$ cat src/rtl/srio_link_monitor_if.sv
// SRIO link monitor port bundle: raw status/control inputs and monitor results.
// Latency: none, wires only.
// Backpressure: none; level signals, the monitor samples every cycle.
interface srio_link_monitor_if #(
   parameter int DROP_CNT_W = 8
);
   // Raw status from the SRIO core (asynchronous to log_clk) and local control
   logic                  clk_lock_i;
   logic                  port_init_i;
   logic                  link_init_i;
   logic                  mode_1x_i;
   logic                  retrain_en_i;
   logic                  clr_stats_i;

   // Monitor results
   logic                  link_up_o;
   logic                  mode_1x_o;
   logic [2:0]            state_o;
   logic [DROP_CNT_W-1:0] link_drop_cnt_o;
   logic [31:0]           uptime_o;
   logic                  init_timeout_o;
   logic                  link_rst_req_o;

   // Environment side: drives status/control, observes results
   modport master (
      output clk_lock_i, port_init_i, link_init_i, mode_1x_i, retrain_en_i, clr_stats_i,
      input  link_up_o, mode_1x_o, state_o, link_drop_cnt_o, uptime_o,
             init_timeout_o, link_rst_req_o
   );

   // Monitor side
   modport slave (
      input  clk_lock_i, port_init_i, link_init_i, mode_1x_i, retrain_en_i, clr_stats_i,
      output link_up_o, mode_1x_o, state_o, link_drop_cnt_o, uptime_o,
             init_timeout_o, link_rst_req_o
   );
endinterface

$ cat src/rtl/srio_link_monitor.sv
// SRIO link bring-up monitor: sync+debounce status, track state, count drops/uptime, issue core reset.
// Latency: raw status to debounced bit SYNC_STAGES+DEBOUNCE_CYCLES cycles, +1 to state, +1 more to link_up_o.
// Backpressure: none; all inputs are levels sampled every cycle.
module srio_link_monitor #(
   parameter int SYNC_STAGES      = 2,
   parameter int DEBOUNCE_CYCLES  = 16,
   parameter int INIT_TIMEOUT     = 1048576,
   parameter int RST_PULSE_CYCLES = 64,
   parameter int DROP_CNT_W       = 8
) (
   input logic                log_clk,
   input logic                sys_rst_n,
   srio_link_monitor_if.slave bus
);

   localparam int DB_W = $clog2(DEBOUNCE_CYCLES + 1);
   localparam int TO_W = $clog2(INIT_TIMEOUT + 1);
   localparam int RP_W = $clog2(RST_PULSE_CYCLES + 1);

   typedef enum logic [2:0] {
      IDLE      = 3'd0,
      WAIT_PORT = 3'd1,
      WAIT_LINK = 3'd2,
      UP        = 3'd3,
      RESETTING = 3'd4,
      FAULT     = 3'd5
   } state_t;

   // Bit order: 0 clk_lock, 1 port_init, 2 link_init, 3 mode_1x
   logic [3:0]                   raw_i;
   logic [3:0][SYNC_STAGES-1:0]  sync_q;
   logic [3:0]                   sync_v;
   logic [2:0][DB_W-1:0]         db_cnt_q;
   logic [2:0]                   deb_q;

   state_t                       state_q, state_d;
   logic [TO_W-1:0]              tmo_cnt_q;
   logic [RP_W-1:0]              rp_cnt_q;
   logic [DROP_CNT_W-1:0]        drop_cnt_q;
   logic [31:0]                  uptime_q;
   logic                         tmo_flag_q;
   logic                         link_up_q;
   logic                         mode_q;
   logic                         rst_req_q;

   logic                         clk_ok, port_ok, link_ok;
   logic                         in_wait, tmo_hit, up_entry;
   logic                         drop_evt, tmo_evt;

   assign raw_i = {bus.mode_1x_i, bus.link_init_i, bus.port_init_i, bus.clk_lock_i};

   // Synchronizer chains, one per raw status bit
   always_ff @(posedge log_clk or negedge sys_rst_n) begin
      if (!sys_rst_n) begin
         sync_q <= '0;
      end else begin
         for (int i = 0; i < 4; i++) begin
            sync_q[i] <= {sync_q[i][SYNC_STAGES-2:0], raw_i[i]};
         end
      end
   end

   // Pick the last stage of each chain
   always_comb begin
      sync_v = '0;
      for (int i = 0; i < 4; i++) begin
         sync_v[i] = sync_q[i][SYNC_STAGES-1];
      end
   end

   // Debounce: flip only after DEBOUNCE_CYCLES consecutive samples disagreeing with the held value
   always_ff @(posedge log_clk or negedge sys_rst_n) begin
      if (!sys_rst_n) begin
         db_cnt_q <= '0;
         deb_q    <= '0;
      end else begin
         for (int i = 0; i < 3; i++) begin
            if (sync_v[i] == deb_q[i]) begin
               db_cnt_q[i] <= '0;
            end else if (db_cnt_q[i] == DB_W'(DEBOUNCE_CYCLES - 1)) begin
               deb_q[i]    <= sync_v[i];
               db_cnt_q[i] <= '0;
            end else begin
               db_cnt_q[i] <= db_cnt_q[i] + 1'b1;
            end
         end
      end
   end

   assign clk_ok   = deb_q[0];
   assign port_ok  = deb_q[1];
   assign link_ok  = deb_q[2];
   assign in_wait  = (state_q == WAIT_PORT) || (state_q == WAIT_LINK);
   // >= keeps a counter parked at the limit re-firing after a WAIT_LINK -> WAIT_PORT fallback
   assign tmo_hit  = in_wait && (tmo_cnt_q >= TO_W'(INIT_TIMEOUT - 1));
   assign up_entry = (state_q != UP) && (state_d == UP);

   // Next state; priority is clk_lock loss, then port/link loss, then timeout, then progress
   always_comb begin
      state_d  = state_q;
      drop_evt = 1'b0;
      tmo_evt  = 1'b0;
      case (state_q)
         IDLE: begin
            if (clk_ok) state_d = WAIT_PORT;
         end
         WAIT_PORT: begin
            if (!clk_ok) begin
               state_d = IDLE;
            end else if (tmo_hit) begin
               tmo_evt = 1'b1;
               state_d = bus.retrain_en_i ? RESETTING : FAULT;
            end else if (port_ok) begin
               state_d = WAIT_LINK;
            end
         end
         WAIT_LINK: begin
            if (!clk_ok) begin
               state_d = IDLE;
            end else if (!port_ok) begin
               state_d = WAIT_PORT;
            end else if (tmo_hit) begin
               tmo_evt = 1'b1;
               state_d = bus.retrain_en_i ? RESETTING : FAULT;
            end else if (link_ok) begin
               state_d = UP;
            end
         end
         UP: begin
            if (!clk_ok) begin
               drop_evt = 1'b1;
               state_d  = IDLE;
            end else if (!port_ok || !link_ok) begin
               drop_evt = 1'b1;
               state_d  = bus.retrain_en_i ? RESETTING : WAIT_PORT;
            end
         end
         RESETTING: begin
            if (rp_cnt_q == RP_W'(RST_PULSE_CYCLES - 1)) state_d = IDLE;
         end
         FAULT: begin
            if (bus.clr_stats_i) state_d = IDLE;
         end
         default: state_d = IDLE;
      endcase
   end

   // State register
   always_ff @(posedge log_clk or negedge sys_rst_n) begin
      if (!sys_rst_n) state_q <= IDLE;
      else            state_q <= state_d;
   end

   // Init timeout counter: zero while IDLE/RESETTING, runs across both wait states
   always_ff @(posedge log_clk or negedge sys_rst_n) begin
      if (!sys_rst_n) begin
         tmo_cnt_q <= '0;
      end else if ((state_q == IDLE) || (state_q == RESETTING)) begin
         tmo_cnt_q <= '0;
      end else if (in_wait && !tmo_hit) begin
         tmo_cnt_q <= tmo_cnt_q + 1'b1;
      end
   end

   // Reset pulse length counter
   always_ff @(posedge log_clk or negedge sys_rst_n) begin
      if (!sys_rst_n)                  rp_cnt_q <= '0;
      else if (state_q == RESETTING)   rp_cnt_q <= rp_cnt_q + 1'b1;
      else                             rp_cnt_q <= '0;
   end

   // Statistics: clear takes effect before a coincident drop is counted
   always_ff @(posedge log_clk or negedge sys_rst_n) begin
      if (!sys_rst_n) begin
         drop_cnt_q <= '0;
         uptime_q   <= '0;
         tmo_flag_q <= 1'b0;
      end else begin
         if (bus.clr_stats_i)
            drop_cnt_q <= DROP_CNT_W'(drop_evt);
         else if (drop_evt && (drop_cnt_q != '1))
            drop_cnt_q <= drop_cnt_q + 1'b1;

         if (bus.clr_stats_i || up_entry)
            uptime_q <= '0;
         else if ((state_q == UP) && (uptime_q != '1))
            uptime_q <= uptime_q + 1'b1;

         tmo_flag_q <= (tmo_flag_q && !bus.clr_stats_i) || tmo_evt;
      end
   end

   // Registered status outputs
   always_ff @(posedge log_clk or negedge sys_rst_n) begin
      if (!sys_rst_n) begin
         link_up_q <= 1'b0;
         mode_q    <= 1'b0;
         rst_req_q <= 1'b0;
      end else begin
         link_up_q <= (state_q == UP);
         rst_req_q <= (state_d == RESETTING);
         if (up_entry)            mode_q <= sync_v[3];
         else if (state_d != UP)  mode_q <= 1'b0;
      end
   end

   assign bus.link_up_o       = link_up_q;
   assign bus.mode_1x_o       = mode_q;
   assign bus.state_o         = state_q;
   assign bus.link_drop_cnt_o = drop_cnt_q;
   assign bus.uptime_o        = uptime_q;
   assign bus.init_timeout_o  = tmo_flag_q;
   assign bus.link_rst_req_o  = rst_req_q;

endmodule

$ cat src/flat_wrapper.sv
// flat-port wrapper written by rule: the top's interface ports become plain ports
module srio_link_monitor_flat 
#(
   parameter int SYNC_STAGES      = 2,
   parameter int DEBOUNCE_CYCLES  = 16,
   parameter int INIT_TIMEOUT     = 1048576,
   parameter int RST_PULSE_CYCLES = 64,
   parameter int DROP_CNT_W       = 8
)
  (log_clk, sys_rst_n, bus_clk_lock_i, bus_port_init_i, bus_link_init_i, bus_mode_1x_i, bus_retrain_en_i, bus_clr_stats_i, bus_link_up_o, bus_mode_1x_o, bus_state_o, bus_link_drop_cnt_o, bus_uptime_o, bus_init_timeout_o, bus_link_rst_req_o);
  srio_link_monitor_if #(.DROP_CNT_W(DROP_CNT_W)) bus_i ();
  input logic log_clk;
  input logic sys_rst_n;
  input wire logic [$bits(bus_i.clk_lock_i)-1:0] bus_clk_lock_i;
  input wire logic [$bits(bus_i.port_init_i)-1:0] bus_port_init_i;
  input wire logic [$bits(bus_i.link_init_i)-1:0] bus_link_init_i;
  input wire logic [$bits(bus_i.mode_1x_i)-1:0] bus_mode_1x_i;
  input wire logic [$bits(bus_i.retrain_en_i)-1:0] bus_retrain_en_i;
  input wire logic [$bits(bus_i.clr_stats_i)-1:0] bus_clr_stats_i;
  output wire logic [$bits(bus_i.link_up_o)-1:0] bus_link_up_o;
  output wire logic [$bits(bus_i.mode_1x_o)-1:0] bus_mode_1x_o;
  output wire logic [$bits(bus_i.state_o)-1:0] bus_state_o;
  output wire logic [$bits(bus_i.link_drop_cnt_o)-1:0] bus_link_drop_cnt_o;
  output wire logic [$bits(bus_i.uptime_o)-1:0] bus_uptime_o;
  output wire logic [$bits(bus_i.init_timeout_o)-1:0] bus_init_timeout_o;
  output wire logic [$bits(bus_i.link_rst_req_o)-1:0] bus_link_rst_req_o;
  assign bus_i.clk_lock_i = bus_clk_lock_i;
  assign bus_i.port_init_i = bus_port_init_i;
  assign bus_i.link_init_i = bus_link_init_i;
  assign bus_i.mode_1x_i = bus_mode_1x_i;
  assign bus_i.retrain_en_i = bus_retrain_en_i;
  assign bus_i.clr_stats_i = bus_clr_stats_i;
  assign bus_link_up_o = bus_i.link_up_o;
  assign bus_mode_1x_o = bus_i.mode_1x_o;
  assign bus_state_o = bus_i.state_o;
  assign bus_link_drop_cnt_o = bus_i.link_drop_cnt_o;
  assign bus_uptime_o = bus_i.uptime_o;
  assign bus_init_timeout_o = bus_i.init_timeout_o;
  assign bus_link_rst_req_o = bus_i.link_rst_req_o;
  srio_link_monitor #(.SYNC_STAGES(SYNC_STAGES), .DEBOUNCE_CYCLES(DEBOUNCE_CYCLES), .INIT_TIMEOUT(INIT_TIMEOUT), .RST_PULSE_CYCLES(RST_PULSE_CYCLES), .DROP_CNT_W(DROP_CNT_W)) u_core (.log_clk(log_clk), .sys_rst_n(sys_rst_n), .bus(bus_i));
endmodule
$ cat config.mk
export PLATFORM = asap7
export DESIGN_NAME = srio_link_monitor_flat
export DESIGN_NICKNAME = d
export VERILOG_FILES = /design/src/rtl/srio_link_monitor_if.sv /design/src/rtl/srio_link_monitor.sv /design/src/flat_wrapper.sv
export SDC_FILE = /design/constraint.sdc
export NUM_CORES = 1
export LEC_CHECK = 0
export BUFFER_PORTS_ARGS = -buffer_cell BUFx4_ASAP7_75t_R
export CAP_MARGIN = 10
export CORE_MARGIN = 1
export CORE_UTILIZATION = 60
export CORNER = WC
export CTS_BUF_LIST = BUFx16f_ASAP7_75t_R
export DETAILED_ROUTE_END_ITERATION = 16
export PLACE_DENSITY_LB_ADDON = 0.25
export SYNTH_ARGS = -nofsm -noshare
export SYNTH_HDL_FRONTEND = slang
export SYNTH_SLANG_ARGS = --single-unit
$ cat constraint.sdc
# times in ps, capacitances in fF
create_clock -name log_clk -period 640 [get_ports log_clk]
set_input_delay 32 -clock log_clk [delete_from_list [all_inputs] [get_ports log_clk]]
set_output_delay 32 -clock log_clk [all_outputs]
set_load 2 [all_outputs]
==> results.tsv, run 1 <==
metric	value	unit
yosys.area.top_type_share	0.5113	
path_clk_slew	17	ps
synth_area_per_cell	0.1528	sq um
hold_slack	-0.2316	ps
async_flop_share	1.000	
fin_nets	643	
vias	4829	
m4WireLength	98	microns
syn-cell-area	74.88	sq um
synth.largest_area_cell	DFFASRHQNx1	
cp_top_family	simple AND/OR/NAND/NOR gates	
powerDensity	2694	mW/mm^2
antenna_cells	0	
layout-drive-gt1-share	0.2833	
fin_cells	721	
clk_latency	67	ps
cts_buffers	9	
wl_per_cell	1.675	microns
dr.pass1.iters	4	
synthDistinctLibCells	32	
finalHoldViolations	1	
violations	hold timing	
seqPwrFrac	0.379	
cts-resized-gates	0	
synth_flop_cell	DFFASRHQNx1	
p_sw_frac	0.2763	
path_max_fanout	11	
skew	5.559	ps
period_share	0.8942	
combPwrFrac	0.069	
place_inst	700	
overflow	0	
power_switching	0.06587	mW
die_w	13.17	microns
wirelength	1.208	mm
slowest_stage	DFFASRHQNx1	
grt_pass1_wl	2.067	mm
m2_length	438	microns
dieArea	173.5	sq um
start_util	0.6081	
internal_power	0.1715	mW
drcViolationCount	0	
io_pins	55	
vdd_drop_max	2.982	mV
ys_seq_area_frac	0.5113	
synthTopCellsByCount	DFFASRHQNx1 (101), INVx1 (64), OAI21x1 (38)	
synth_cells	490	
path_cells	OR4x2 -> OR4x1 -> OR4x2 -> OR3x1 -> XNOR2x2 -> AND2x2	
drv_cap	0	
final_util	0.7188	
cts_hold_buffers	5	
grt_pass1_vias	4514	
synth_area_leaders	DFFASRHQNx1 (51%), OAI21x1 (5.9%), OR3x1 (4.3%)	
setup_tns	0	ps
rsz0062_at_grt	no	
cp-end-kind	flop	
status	finished, violations left	
crit_type	reg2reg	
cp.required	674	ps
dr_wl_m3	629	microns
synth_warnings	1	
yosysMostFrequentCell	DFFASRHQNx1	
die_h	13.17	microns
place_congestion	0.5314	
setup_violations	0	
critPathLaunchType	flop	
rows	41	
coreArea	123.1	sq um
cp_slowest_stage_delay	113	ps
clock_sinks	101	
tritoncts	built	
grt_usage	0.08831	
hpwl	892.1	microns
portBuffers	54	
post_cts.repair.setup_buffers	0	
cp_num_buf_inv	0	
ys_seq_elements	101	
worstMarginPinSlew	187.5	ps
clockPowerShare	0.552	
crit_top_cell	OR4x2	
grt_max_degree	53	
p_leak	1022	nW
vias_per_cell	6.698	
hp-class	in2async	
max_slew_margin	0.4141	
htreeDepth	3	
clockRootBuffer	BUFx16f	
fmax	1747	MHz
layout_min_cycle_time	572.3	ps
antenna_left	0	
nFillCells	598	
drt_iter0_drc	151	
slew_violations	0	
clk_path_buf_depth	2	
cp.arrival	606	ps
syn_to_final_growth	18.20	%
## stage by stage
step                      setup slack, ps  area [sq um]  total power, mW
after CTS                           70.16         88.44           0.2397
after global placement              82.40         84.80           0.1076
after detailed placement            72.48         84.80           0.1078
after global routing                52.33         88.52           0.2461
after floorplan                     53.76         79.26           0.1028
final                               67.72         88.52           0.2384
## path summary, 6_finish.rpt
path / startpoint / end / slack (ps) / cells after the start
min reg2reg: u_core.sync_q[6] / u_core.sync_q[7] / 65 / 1
min: sys_rst_n / u_core.db_cnt_q[7] / -0.2 / 1
max reg2reg: u_core.bus.uptime_o[3] / u_core.bus.uptime_o[24] / 68 / 6
min in group log_clk: bus_link_init_i / u_core.sync_q[4] / 4 / 2
max in group asynchronous: sys_rst_n / u_core.bus.uptime_o[25] / 466 / 2
max: u_core.bus.uptime_o[3] / u_core.bus.uptime_o[24] / 68 / 6
## power by group through the flow
stage | combinational [mW] | sequential, mW | clock [mW]
6_report | 0.0165 | 0.0904 | 0.132
4_1_cts | 0.0163 | 0.0904 | 0.133
3_5_place_dp | 0.0159 | 0.0920 | 0
5_1_grt | 0.0177 | 0.0905 | 0.138
2_1_floorplan | 0.0114 | 0.0915 | 0
3_3_place_gp | 0.0157 | 0.0919 | 0
## cells by family after synthesis
group	synth area share
AO/OA/AOI/OAI	0.1357
buffers and inverters	0.07924
flip-flops	0.5113
other	0.0005841
AND/OR/NAND/NOR	0.2192
XOR/XNOR	0.05393
## cell type report
type / count / area [sq um] / area share
Clock inverter: 6 / 0.3937 / 0.004447
Multi-Input combinational cell: 289 / 30.62 / 0.3459
Sequential cell: 101 / 38.29 / 0.4325
Inverter: 64 / 2.799 / 0.03163
Clock buffer: 9 / 2.887 / 0.03261
Tie cell: 101 / 4.418 / 0.04991
Timing Repair Buffer: 69 / 6.721 / 0.07593
Tap cell: 82 / 2.391 / 0.02701
## sequential cells by signal (all words and copies together), names as in the netlist
name / cells
u_core.bus.mode_1x_o: 1
u_core.tmo_cnt_q: 21
u_core.db_cnt_q: 15
u_core.bus.link_up_o: 1
u_core.bus.state_o: 3
u_core.bus.link_rst_req_o: 1
u_core.bus.uptime_o: 32
u_core.sync_q: 8
u_core.deb_q: 3
u_core.bus.init_timeout_o: 1
u_core.rp_cnt_q: 7
u_core.bus.link_drop_cnt_o: 8
## cell usage in the layout (no fill, tap or decap), types with 8 or more instances in the layout
cell	n
BUFx4	54
AND3x1	33
OA211x2	21
XOR2x2	16
TIEHIx1	101
OR5x1	8
OR4x1	15
AO21x1	8
INVx1	66
OAI21x1	38
OR2x2	13
NOR2x1	13
AND2x2	28
OR3x1	37
BUFx16f	9
DFFASRHQNx1	101
BUFx2	13
NAND2x1	21
## per-layer routing
| layer | up-vias | share of wire | track usage |
|---|---|---|---|
| M1 | 1810 | - | - |
| M2 | 2685 | 0.36 | 0.1993 |
| M3 | 290 | 0.52 | 0.1805 |
| M4 | 44 | 0.081 | 0.02067 |
| M5 | 0 | 0.034 | 0.03462 |
| M6 | 0 | 0 | 0 |
| M7 | - | 0 | 0 |
## worst register-to-register path: stages, from the launching register on
cell         delay (ps)
DFFASRHQNx1         113
OR4x2                91
OR4x1                79
OR4x2                99
OR3x1                77
XNOR2x2              53
AND2x2               29
Note: power is estimated with default switching activity, not from simulation.
==> inputs of run 2 (changes only) <==
==> constraint.sdc (replaced) <==
# times in ps, capacitances in fF
create_clock -name log_clk -period 640 [get_ports log_clk]
set_input_delay 192 -clock log_clk [delete_from_list [all_inputs] [get_ports log_clk]]
set_output_delay 192 -clock log_clk [all_outputs]
set_load 2 [all_outputs]
==> run 2 against run 1 <==
  * Register-to-register slack better by 3 ps
  * Largest cell class unchanged
  * Largest power group unchanged
  * Sequential power about the same
  * Highest routed layer unchanged
  * Via count down 1.7%
  * Die area unchanged
  * Worst hold slack better by 65 ps
  * Final cell count down 0.55%
  * The run now ends clean
  * Critical endpoint is now u_core.bus.uptime_o[25]
  * First-iteration DRC count down 18%
==> results.tsv, run 2 (same netlist as run 1, synthesis figures left out) <==
metric	value	unit
post_cts.repair.setup_buffers	0	
vias	4749	
dr.pass1.iters	3	
start_util	0.6081	
slew_violations	0	
clockRootBuffer	BUFx16f	
overflow	0	
finalHoldViolations	0	
fin_cells	717	
path_cells	OR3x1 -> OR5x1 -> OAI21x1 -> AND4x1 -> OA31x2 -> OA211x2	
finalPower	0.2426	mW
reg2reg_from	u_core.tmo_cnt_q[0]	
critPathLaunchType	flop	
cp-end-kind	flop	
clockPowerShare	0.561	
period_share	0.8892	
coreArea	123.1	sq um
worstMarginPinSlew	223.0	ps
die_w	13.17	microns
cp.arrival	604	ps
layout_min_cycle_time	569.1	ps
slowest_stage	DFFASRHQNx1	
grt_pass1_vias	4544	
clk_path_buf_depth	2	
hp-class	reg2reg	
setup_tns	0	ps
portBuffers	54	
crit_type	reg2reg	
antenna_cells	0	
holdPathEnd	u_core.sync_q[7]	
whs_path_depth	1	
placed_area	84.91	sq um
wirelength	1.193	mm
dieArea	173.5	sq um
clock_sinks	101	
rsz0062_at_grt	no	
max_slew_margin	0.3030	
fmax	1757	MHz
r2r_end	u_core.bus.uptime_o[25]	
cts_hold_buffers	0	
wl_per_cell	1.664	microns
cp.required	675	ps
cp_slowest_stage_delay	112	ps
tritoncts	built	
drcViolationCount	0	
setup_violations	0	
internal_power	0.1723	mW
syn_to_final_growth	17.95	%
cp_num_buf_inv	0	
largest_reg_flops	32	
drt_iter0_drc	124	
io_pins	55	
cp_top_family	simple AND/OR/NAND/NOR gates	
skew	5.965	ps
layout-drive-gt1-share	0.2819	
vias_per_cell	6.623	
hold_start	u_core.sync_q[6]	
grt_max_degree	62	
pre_cts_ws	73.95	ps
clk_latency	67	ps
final_cell_mix	DFFASRHQNx1 (101), TIEHIx1 (101), INVx1 (64)	
status	finished clean	
antenna_left	0	
cp_num_cells	6	
die_h	13.17	microns
path_clk_slew	17	ps
seqPwrFrac	0.373	
cts-resized-gates	0	
powerDensity	2746	mW/mm^2
place_inst	701	
drv_cap	0	
p_sw_frac	0.2855	
finalWorstSetupSlack	70.93	ps
r2r.worst_path.cells	6	
stdcell_area	88.33	sq um
place_congestion	0.5473	
hpwl	882.9	microns
cts_buffers	9	
power_switching	0.06924	mW
fin_nets	638	
grt_pass1_wl	2.067	mm
vdd_drop_max	3.414	mV
htreeDepth	3	
rows	41	
rrSetupSlack	71	ps
path_max_fanout	32	
p_leak	1021	nW
combPwrFrac	0.066	
grt_usage	0.08824	
run 2: power groups by stage:
stage | combinational, mW | clock (mW) | sequential, mW
after CTS | 0.0161 | 0.137 | 0.0904
after floorplan | 0.0114 | 0 | 0.0915
after detailed placement | 0.0160 | 0 | 0.0920
final | 0.0161 | 0.136 | 0.0904
after global routing | 0.0173 | 0.142 | 0.0905
after global placement | 0.0159 | 0 | 0.0919
run 2: how the worst max path moves through the flow:
stage | from | endpoint | slack [ps]
5_1_grt | u_core.tmo_cnt_q[0] | u_core.bus.uptime_o[25] | 49
6_report | u_core.tmo_cnt_q[0] | u_core.bus.uptime_o[25] | 71
3_5_place_dp | u_core.tmo_cnt_q[0] | u_core.bus.uptime_o[12] | 74
3_3_place_gp | u_core.tmo_cnt_q[0] | u_core.bus.uptime_o[25] | 84
2_1_floorplan | u_core.bus.uptime_o[3] | u_core.bus.uptime_o[30] | 54
4_1_cts | u_core.tmo_cnt_q[0] | u_core.bus.uptime_o[2] | 71
run 2: layout make-up:
type	count	area [sq um]
Tap cell	82	2.391
Tie cell	101	4.418
Sequential cell	101	38.29
Inverter	64	2.799
Timing Repair Buffer	64	6.401
Clock buffer	9	2.887
Clock inverter	7	0.5249
Multi-Input combinational cell	289	30.62
Fill cell	609	34.82
run 2: per-layer routing:
metal / up-vias / track usage / wire length [microns]
M1: 1801 / - / -
M2: 2663 / 0.1987 / 445
M3: 242 / 0.1828 / 630
M4: 43 / 0.01726 / 73
M5: 0 / 0.03556 / 43
M6: 0 / 0 / 0
M7: - / 0 / 0
run 2: metrics by stage:
| stage | util | hold WS, ps |
|---|---|---|
| floorplan | - | 67.23 |
| global placement | 0.6896 | 68.43 |
| detailed placement | 0.6896 | 68.27 |
| CTS | 0.7173 | 65.32 |
| global route | 0.7173 | 65.04 |
| finish | 0.7173 | 65.08 |
run 2: worst register-to-register path: cells and delay by family, from the launching register on:
kind	cells	stage delay, ps
AO/OA/AOI/OAI	3	201
AND/OR/NAND/NOR	3	224
flip-flops	1	112
==> inputs of run 3 (changes only) <==
- CORE_ASPECT_RATIO: default -> 2
==> run 3 against run 2 <==
  * Setup slack got worse by 4.1 ps
  * Die area up 1.6%
  * Worst hold slack improved by 0.69 ps
==> results.tsv, run 3 (same netlist as run 1, synthesis figures left out) <==
metric	value	unit
path_clk_slew	17	ps
m2_length	407	microns
largest_reg_flops	32	
drt_iter0_drc	130	
cp-end-kind	flop	
path_max_fanout	32	
period_share	0.8955	
path_cells	OR4x1 -> OR5x1 -> OAI21x1 -> AND4x1 -> OA31x2 -> OA211x2	
cts_buffers	9	
tritoncts	built	
antenna_left	0	
dr_wl_m3	663	microns
htreeDepth	3	
stdcell_area	89.24	sq um
vias	4788	
drcViolationCount	0	
post_cts.repair.setup_buffers	0	
finalHoldViolations	0	
die_w	9.899	microns
grt_pass1_wl	2.036	mm
fin_nets	639	
syn_to_final_growth	19.18	%
cts-resized-gates	0	
clock_sinks	101	
portBuffers	54	
dieArea	176.2	sq um
cp_num_buf_inv	0	
die_h	17.80	microns
clockRootBuffer	BUFx16f	
nFillCells	629	
rows	58	
clk_latency	67	ps
powerDensity	2666	mW/mm^2
hp-class	reg2reg	
wl_per_cell	1.595	microns
vias_per_cell	6.375	
grt_pass1_vias	4481	
skew	5.152	ps
place_congestion	0.5346	
cp.arrival	606	ps
max_slew_margin	0.3374	
status	finished clean	
cp.required	673	ps
antenna_cells	0	
slew_violations	0	
layout_min_cycle_time	573.1	ps
start_util	0.6107	
critPathLaunchType	flop	
grt_max_degree	58	
finalPower	0.2379	mW
wirelength	1.198	mm
coreArea	122.6	sq um
setup_tns	0	ps
final_cell_mix	DFFASRHQNx1 (101), TIEHIx1 (101), INVx1 (65)	
worstMarginPinSlew	212.0	ps
overflow	0	
placed_area	85.96	sq um
p_leak	1019	nW
fmax	1745	MHz
m4WireLength	96	microns
place_inst	736	
drv_cap	0	
layout-drive-gt1-share	0.2803	
setup_violations	0	
hpwl	872	microns
vdd_drop_max	1.544	mV
grt_usage	0.08660	
dr.pass1.iters	4	
cp_slowest_stage_delay	111	ps
crit_type	reg2reg	
rsz0062_at_grt	no	
clk_path_buf_depth	2	
fin_cells	751	
cp_top_family	simple AND/OR/NAND/NOR gates	
hold_slack	65.77	ps
cts_hold_buffers	0	
slowest_stage	DFFASRHQNx1	
io_pins	55	
[run 3: cell types whose count changed in the layout (fill, tap and decap cells not counted), sizes merged]
cell and change:
BUF +1, INV -1
[run 3: per-layer routing]
| metal | GRT usage | vias up | part of all wire |
|---|---|---|---|
| M3 | 0.1866 | 273 | 0.55 |
| M6 | 0 | 0 | 0 |
| M5 | 0.02420 | 0 | 0.026 |
| M4 | 0.02419 | 35 | 0.080 |
| M2 | 0.1891 | 2678 | 0.34 |
| M1 | - | 1802 | - |
| M7 | 0 | - | 0 |
[run 3: metrics by stage]
step,utilization,setup WS (ps)
3_3_place_gp,0.7011,79.78
4_1_cts,0.7278,68.34
2_1_floorplan,-,53.76
6_report,0.7278,66.85
3_5_place_dp,0.7011,70.23
5_1_grt,0.7278,52.92
[run 3: path summary, 6_finish.rpt]
kind	startpoint	to	slack (ps)	cells past startpoint
max	u_core.tmo_cnt_q[4]	u_core.bus.uptime_o[30]	67	6
min	u_core.sync_q[2]	u_core.sync_q[3]	66	1
max reg2reg	u_core.tmo_cnt_q[4]	u_core.bus.uptime_o[30]	67	6
min reg2reg	u_core.sync_q[2]	u_core.sync_q[3]	66	1
max in group asynchronous	sys_rst_n	u_core.sync_q[1]	326	2
min in group asynchronous	sys_rst_n	u_core.bus.uptime_o[12]	169	1
[run 3: where the power goes]
group / total (mW) / internal (mW) / switching [mW]
clock network: 0.131 / 0.0778 / 0.0535
logic: 0.0161 / 0.00552 / 0.00986
registers: 0.0904 / 0.0879 / 0.00230
[run 3: layout make-up]
type                            instances  area, sq um  area share
Sequential cell                       101        38.29      0.4290
Multi-Input combinational cell        289        30.62      0.3431
Timing Repair Buffer                   65        6.459     0.07237
Tie cell                              101        4.418     0.04950
Tap cell                              116        3.383     0.03790
Clock buffer                            9        2.887     0.03235
Inverter                               64        2.799     0.03137
Clock inverter                          6       0.3937    0.004411
